**src/rtl/prog_loader_pkg.sv**
```systemverilog
// Shared definitions for the ACC program loader: FSM state encoding,
// frame magic byte and default memory geometry.
package prog_loader_pkg;

    // Start-of-frame marker on the host byte link
    localparam logic [7:0]  MAGIC          = 8'hA5;

    // Default program RAM geometry
    localparam int unsigned AW_DEF         = 12;
    localparam logic [11:0] BOOT_ADDR_DEF  = 12'h800;
    localparam int unsigned NWORDS_DEF     = 2048;

    // Loader FSM states
    typedef enum logic [3:0] {
        ST_IDLE   = 4'd0,
        ST_LEN_H  = 4'd1,
        ST_LEN_L  = 4'd2,
        ST_DATA_H = 4'd3,
        ST_DATA_L = 4'd4,
        ST_WRITE  = 4'd5,
        ST_CSUM   = 4'd6,
        ST_DONE   = 4'd7,
        ST_ERROR  = 4'd8
    } state_e;

    // States that wait for a new frame rather than being inside one
    function automatic logic is_rest_state(input state_e s);
        return (s == ST_IDLE) || (s == ST_DONE) || (s == ST_ERROR);
    endfunction

endpackage

```
**src/rtl/prog_loader_csum8.sv**
```systemverilog
// 8-bit XOR accumulator used to verify the frame checksum.
// Clear has priority over enable; the sum is available one cycle after
// the byte that updated it.
module csum8 (
    input  logic       clk_in,
    input  logic       rst_in,
    input  logic       clr_i,
    input  logic       en_i,
    input  logic [7:0] data_i,
    output logic [7:0] sum_o
);

    logic [7:0] sum_q;
    logic [7:0] sum_d;

    // Next value of the running XOR
    always_comb begin
        sum_d = sum_q;
        if (clr_i) begin
            sum_d = 8'h00;
        end else if (en_i) begin
            sum_d = sum_q ^ data_i;
        end else begin
            sum_d = sum_q;
        end
    end

    // Accumulator register
    always_ff @(posedge clk_in or posedge rst_in) begin
        if (rst_in) begin
            sum_q <= 8'h00;
        end else begin
            sum_q <= sum_d;
        end
    end

    assign sum_o = sum_q;

endmodule

```
**src/rtl/prog_loader.sv**
```systemverilog
// Program loader for the ACC core instruction memory.
// Receives a framed byte stream (A5, LEN_H, LEN_L, LEN x {hi, lo}
// [, CSUM]), writes big-endian 16-bit words starting at BOOT_ADDR and
// keeps the core in reset until a complete image has been loaded.
// Optional feature macro: PROG_LOADER_CSUM_EN enables the trailing
// XOR checksum byte and its verification.
module prog_loader
    import prog_loader_pkg::*;
#(
    parameter int unsigned    AW        = AW_DEF,
    parameter int unsigned    DW        = 16,
    parameter logic [AW-1:0]  BOOT_ADDR = BOOT_ADDR_DEF,
    parameter int unsigned    NWORDS    = NWORDS_DEF
) (
    input  logic          clk_in,
    input  logic          rst_in,
    input  logic [7:0]    rx_data,
    input  logic          rx_valid,
    output logic          rx_ready,
    output logic [AW-1:0] mem_addr,
    output logic [DW-1:0] mem_din,
    output logic          mem_we,
    output logic          cpu_rst,
    output logic          busy,
    output logic          done,
    output logic          err
);

    localparam logic [15:0] NWORDS_W = 16'(NWORDS);

    // State entered once the last data word has been written (or LEN=0)
`ifdef PROG_LOADER_CSUM_EN
    localparam state_e ST_TAIL = ST_CSUM;
`else
    localparam state_e ST_TAIL = ST_DONE;
`endif

    state_e          state_q, state_d;
    logic [15:0]     len_q,   len_d;
    logic [15:0]     idx_q,   idx_d;
    logic [7:0]      hi_q,    hi_d;
    logic [AW-1:0]   addr_q,  addr_d;
    logic [DW-1:0]   din_q,   din_d;
    logic [15:0]     len_w_s;
    logic            accept_s;

    assign accept_s = rx_valid && rx_ready;
    assign len_w_s  = {len_q[15:8], rx_data};

`ifdef PROG_LOADER_CSUM_EN
    logic       csum_clr_s;
    logic       csum_en_s;
    logic [7:0] csum_s;

    // Checksum control: restart on MAGIC, fold in length and data bytes
    always_comb begin
        csum_clr_s = 1'b0;
        csum_en_s  = 1'b0;
        case (state_q)
            ST_IDLE, ST_DONE, ST_ERROR: begin
                csum_clr_s = accept_s && (rx_data == MAGIC);
            end
            ST_LEN_H, ST_LEN_L, ST_DATA_H, ST_DATA_L: begin
                csum_en_s = accept_s;
            end
            default: begin
                csum_clr_s = 1'b0;
                csum_en_s  = 1'b0;
            end
        endcase
    end

    csum8 u_csum8 (
        .clk_in (clk_in),
        .rst_in (rst_in),
        .clr_i  (csum_clr_s),
        .en_i   (csum_en_s),
        .data_i (rx_data),
        .sum_o  (csum_s)
    );
`endif

    // Frame parser: next state plus length, index and write-data capture
    always_comb begin
        state_d = state_q;
        len_d   = len_q;
        idx_d   = idx_q;
        hi_d    = hi_q;
        addr_d  = addr_q;
        din_d   = din_q;
        case (state_q)
            ST_IDLE, ST_DONE, ST_ERROR: begin
                if (accept_s && (rx_data == MAGIC)) begin
                    state_d = ST_LEN_H;
                end else begin
                    state_d = state_q;
                end
            end
            ST_LEN_H: begin
                if (accept_s) begin
                    len_d   = {rx_data, 8'h00};
                    state_d = ST_LEN_L;
                end else begin
                    state_d = state_q;
                end
            end
            ST_LEN_L: begin
                if (accept_s) begin
                    len_d = len_w_s;
                    idx_d = 16'h0000;
                    if (len_w_s > NWORDS_W) begin
                        state_d = ST_ERROR;
                    end else if (len_w_s == 16'h0000) begin
                        state_d = ST_TAIL;
                    end else begin
                        state_d = ST_DATA_H;
                    end
                end else begin
                    state_d = state_q;
                end
            end
            ST_DATA_H: begin
                if (accept_s) begin
                    hi_d    = rx_data;
                    state_d = ST_DATA_L;
                end else begin
                    state_d = state_q;
                end
            end
            ST_DATA_L: begin
                if (accept_s) begin
                    // Address wraps modulo 2^AW by truncation
                    addr_d  = BOOT_ADDR + idx_q[AW-1:0];
                    din_d   = {hi_q, rx_data};
                    state_d = ST_WRITE;
                end else begin
                    state_d = state_q;
                end
            end
            ST_WRITE: begin
                idx_d = idx_q + 16'd1;
                if ((idx_q + 16'd1) == len_q) begin
                    state_d = ST_TAIL;
                end else begin
                    state_d = ST_DATA_H;
                end
            end
`ifdef PROG_LOADER_CSUM_EN
            ST_CSUM: begin
                if (accept_s) begin
                    if (rx_data == csum_s) begin
                        state_d = ST_DONE;
                    end else begin
                        state_d = ST_ERROR;
                    end
                end else begin
                    state_d = state_q;
                end
            end
`endif
            default: begin
                state_d = ST_IDLE;
            end
        endcase
    end

    // State and datapath registers
    always_ff @(posedge clk_in or posedge rst_in) begin
        if (rst_in) begin
            state_q <= ST_IDLE;
            len_q   <= 16'h0000;
            idx_q   <= 16'h0000;
            hi_q    <= 8'h00;
            addr_q  <= BOOT_ADDR;
            din_q   <= {DW{1'b0}};
        end else begin
            state_q <= state_d;
            len_q   <= len_d;
            idx_q   <= idx_d;
            hi_q    <= hi_d;
            addr_q  <= addr_d;
            din_q   <= din_d;
        end
    end

    // Status and handshake outputs decoded from the state register only
    always_comb begin
        rx_ready = 1'b1;
        mem_we   = 1'b0;
        cpu_rst  = 1'b1;
        busy     = !is_rest_state(state_q);
        done     = 1'b0;
        err      = 1'b0;
        case (state_q)
            ST_WRITE: begin
                rx_ready = 1'b0;
                mem_we   = 1'b1;
            end
            ST_DONE: begin
                done    = 1'b1;
                cpu_rst = 1'b0;
            end
            ST_ERROR: begin
                err = 1'b1;
            end
            default: begin
                rx_ready = 1'b1;
                mem_we   = 1'b0;
            end
        endcase
    end

    assign mem_addr = addr_q;
    assign mem_din  = din_q;

endmodule

```
**config.mk**
```make
export PLATFORM = ihp-sg13g2
export DESIGN_NAME = prog_loader
export DESIGN_NICKNAME = d
export VERILOG_FILES = /design/src/rtl/prog_loader_pkg.sv /design/src/rtl/prog_loader_csum8.sv /design/src/rtl/prog_loader.sv
export SDC_FILE = /design/constraint.sdc
export NUM_CORES = 1
export LEC_CHECK = 0
export ABC_AREA = 1
export BUFFER_PORTS_ARGS = -buffer_cell sg13g2_buf_2
export CAP_MARGIN = 20
export CELL_PAD_IN_SITES_DETAIL_PLACEMENT = 0
export CELL_PAD_IN_SITES_GLOBAL_PLACEMENT = 1
export CORE_MARGIN = 18
export CORE_UTILIZATION = 35
export CTS_CLUSTER_DIAMETER = 50
export DETAILED_ROUTE_END_ITERATION = 7
export PLACE_DENSITY = 0.71
export SYNTH_ARGS = -nofsm -noshare
export SYNTH_HDL_FRONTEND = slang
export SYNTH_SLANG_ARGS = --single-unit
```
**constraint.sdc**
```tcl
create_clock -name clk_in -period 2.8 [get_ports clk_in]
set_input_delay 0 -clock clk_in [delete_from_list [all_inputs] [get_ports clk_in]]
set_output_delay 0 -clock clk_in [all_outputs]
set_load 0.05 [all_outputs]
```
==> impl_metrics.ini <==
[synth]
synthCells = 391
synth_compound_area_share_pct = 10.4
synth_area_um2 = 6210
netlist-cell-type-count = 21
synth_xor_area_share_pct = 3.27
yosys-mux-area-fraction_pct = 2.34
avgSynthCellArea_um2 = 15.9
synthSimpleGateAreaFrac_pct = 21.4
ys_ff_latch = 72
ys_seq_area_share_pct = 56.8
syn-num-nets = 402
yosysWarnings = 1
synth_comb_area_leader = simple AND/OR/NAND/NOR gates

[critical_path]
worst_setup_path_start_kind = flop
cp_cell_sequence = nand3_1 -> nor3_2 -> nand4_1 -> nor3_2 -> nand3_1 -> nor3_2 -> xnor2_1 -> xor2_1 -> nand3_1 -> a21oi_1
r2r_cells = 10
rrSetupSlack_ps = 710
r2r-end = state_q[2]$_DFFE_PP0P_
crit_family = simple AND/OR/NAND/NOR gates
timing.rr.start = idx_q[0]$_DFFE_PP0P_
end_kind = flop
slowest_delay_ps = 270
cpMaxStageDelayCell = dfrbpq_1
path_buf_inv = 0
path_class = reg2reg
critPathMaxFanout = 8
worstPathArrival_ps = 2290
worstPathRequired_ps = 3010

[die]
nWellTaps = 0
die_x_um = 169
fp.dieH_um = 169
io_pins = 45
rows = 35
die_area_um2 = 28600
start_util_pct = 35.3
core_area_um2 = 17600

[power]
power_mw = 4.22
powerDensity_nw_per_um2 = 580
ir_drop_mv = 10.3
leakagePower_nw = 677

[routing]
ant_nets = 0
first_pass_iters = 4
drt_iter0_markers = 129
drc = 0
vias = 2813
drt-wirelength-per-cell_um = 23.4
vias_per_cell = 5.85
wl_mm = 11.2

[sta]
layout_setup_ws_ps = 711
fmax_mhz = 479
worstMarginPinSlew_ps = 405
drv_fanout = 1
slew_viol_final = 0
setup_tns_ps = 0
slew-limit-headroom_pct = 83.8
setup_viol = 0
fin_crit_sh_pct = 74.6
rsz0062_at_grt = no
hold_violations = 0
period_needed_ps = 2090
worst_clock_skew_ps = 4.84

[place]
pre_cts_ws_ps = 715
portBuffers = 44
place.gp.congestion = 0.510
hpwlAfterDp_mm = 8.52

[global_routing]
overflow = 0
track_usage_pct = 5.54
antenna_found_initial = 0
grt_pass1_vias = 2955
grt_max_degree = 17
grt_pass1_wl_mm = 17.8

[finish]
nNetsFinal = 486
antenna_cells = 0
mostFrequentLayoutCell = nand2_1
area_growth_pct = 17.1
final_cell_mix = nand2_1 (108), dfrbpq_1 (72), o21ai_1 (64)
drive_gt1_share_pct = 13.3
fillCellCount = 1114

[clock_tree]
clkTransAtPathRegs_ps = 30
clk_latency_ps = 330
cts_buffer_depth = 2
numCtsBuffers = 17
cts_tree = done
cts_root_buf = buf_4
ctsResizeCount = 0
clock_sinks = 72
cts.htree.levels = 4

[run_status]
status = finished, violations left
failed_checks = fanout limit

[hold_path]
hold_path_startpoint = rx_data[5]
min_to = mem_din[5]$_DFFE_PP0P_
holdPathStages = 3
hold_path_class = in2reg

[flow_run]
max-cap-violations = 0
## Yosys cell counts
library cell,n,area share [%]
nand2_1,108,13
nand4_1,7,1.2
o21ai_1,64,9.3
and3_1,1,0.20
a21oi_1,6,0.88
buf_8,1,0.38
buf_1,12,1.4
nor3_1,3,0.44
nor4_1,3,0.53
nor2b_1,1,0.15
dfrbpq_1,72,57
nor2_1,17,2.0
nand2b_1,3,0.44
mux2_1,8,2.3
and2_1,1,0.15
a22oi_1,1,0.17
inv_1,46,4.0
xnor2_1,11,2.6
xor2_1,3,0.70
nand3_1,20,2.9
nor3_2,3,0.79
## logic make-up after synthesis
family | count (synthesis)
simple gates | 167
flops | 72
compound gates | 71
buf+inv | 59
xor+xnor | 14
mux | 8
## worst max-delay path by stage
| stage | start | end | slack (ps) | depth (start not counted) |
|---|---|---|---|---|
| after floorplan | state_q[2]$_DFFE_PP0P_ | state_q[0]$_DFFE_PP0P_ | 970 | 10 |
| after global placement | idx_q[0]$_DFFE_PP0P_ | state_q[2]$_DFFE_PP0P_ | 850 | 10 |
| after detailed placement | idx_q[0]$_DFFE_PP0P_ | state_q[2]$_DFFE_PP0P_ | 710 | 10 |
| after CTS | idx_q[0]$_DFFE_PP0P_ | state_q[2]$_DFFE_PP0P_ | 690 | 10 |
| after global routing | idx_q[0]$_DFFE_PP0P_ | state_q[2]$_DFFE_PP0P_ | 460 | 10 |
| final | idx_q[0]$_DFFE_PP0P_ | state_q[2]$_DFFE_PP0P_ | 710 | 10 |
## power breakdown
group,total (mW),switching [mW],internal [mW]
clock network,0.715,0.276,0.438
registers,2.21,0.196,2.02
logic,1.29,0.852,0.438
total,4.22,1.32,2.89
## registers in the layout, indices dropped and copies added (netlist names)
name / cells
mem_addr: 12
len_q: 16
idx_q: 16
mem_din: 16
hi_q: 8
state_q: 4
## what timing repair did
action,CTS,global route
setup buffers,0,0
hold buffers,10,0
setup endpoints to repair,0,0
hold endpoints to repair,31,0
## worst reg2reg max path: stages, from the launching register on
cell      delay, ps
dfrbpq_1        270
nand3_1         230
nor3_2          130
nand4_1         260
nor3_2          210
nand3_1         230
nor3_2          180
xnor2_1         160
xor2_1          140
nand3_1         100
a21oi_1          70
## area by class of cell
type / instances / area, um2 / share of cell area [%]
timing repair buffer: 78 / 737 / 10.1
clock buffer: 17 / 392 / 5.39
sequential: 72 / 3530 / 48.5
inverter: 46 / 250 / 3.44
clock inverter: 8 / 43.5 / 0.599
multi-input combinational: 260 / 2330 / 32.0
## layer usage
metal | wire (um) | global-route usage, % | part of all wire [%]
Metal5 | 0 | 0 | 0
Metal4 | 69 | 0 | 0.61
Metal3 | 5360 | 9.30 | 48
Metal2 | 5810 | 13.3 | 52
## stage by stage
stage	cells	area, um2	util [%]	hold slack (ps)
floorplan	391	6210	-	164
global placement	446	6680	38.0	264
detailed placement	446	6680	38.0	264
CTS	481	7280	41.4	4.25
global route	481	7280	41.4	15.3
finish	481	7280	41.4	26.7
Power figures use the tool's default switching activity.
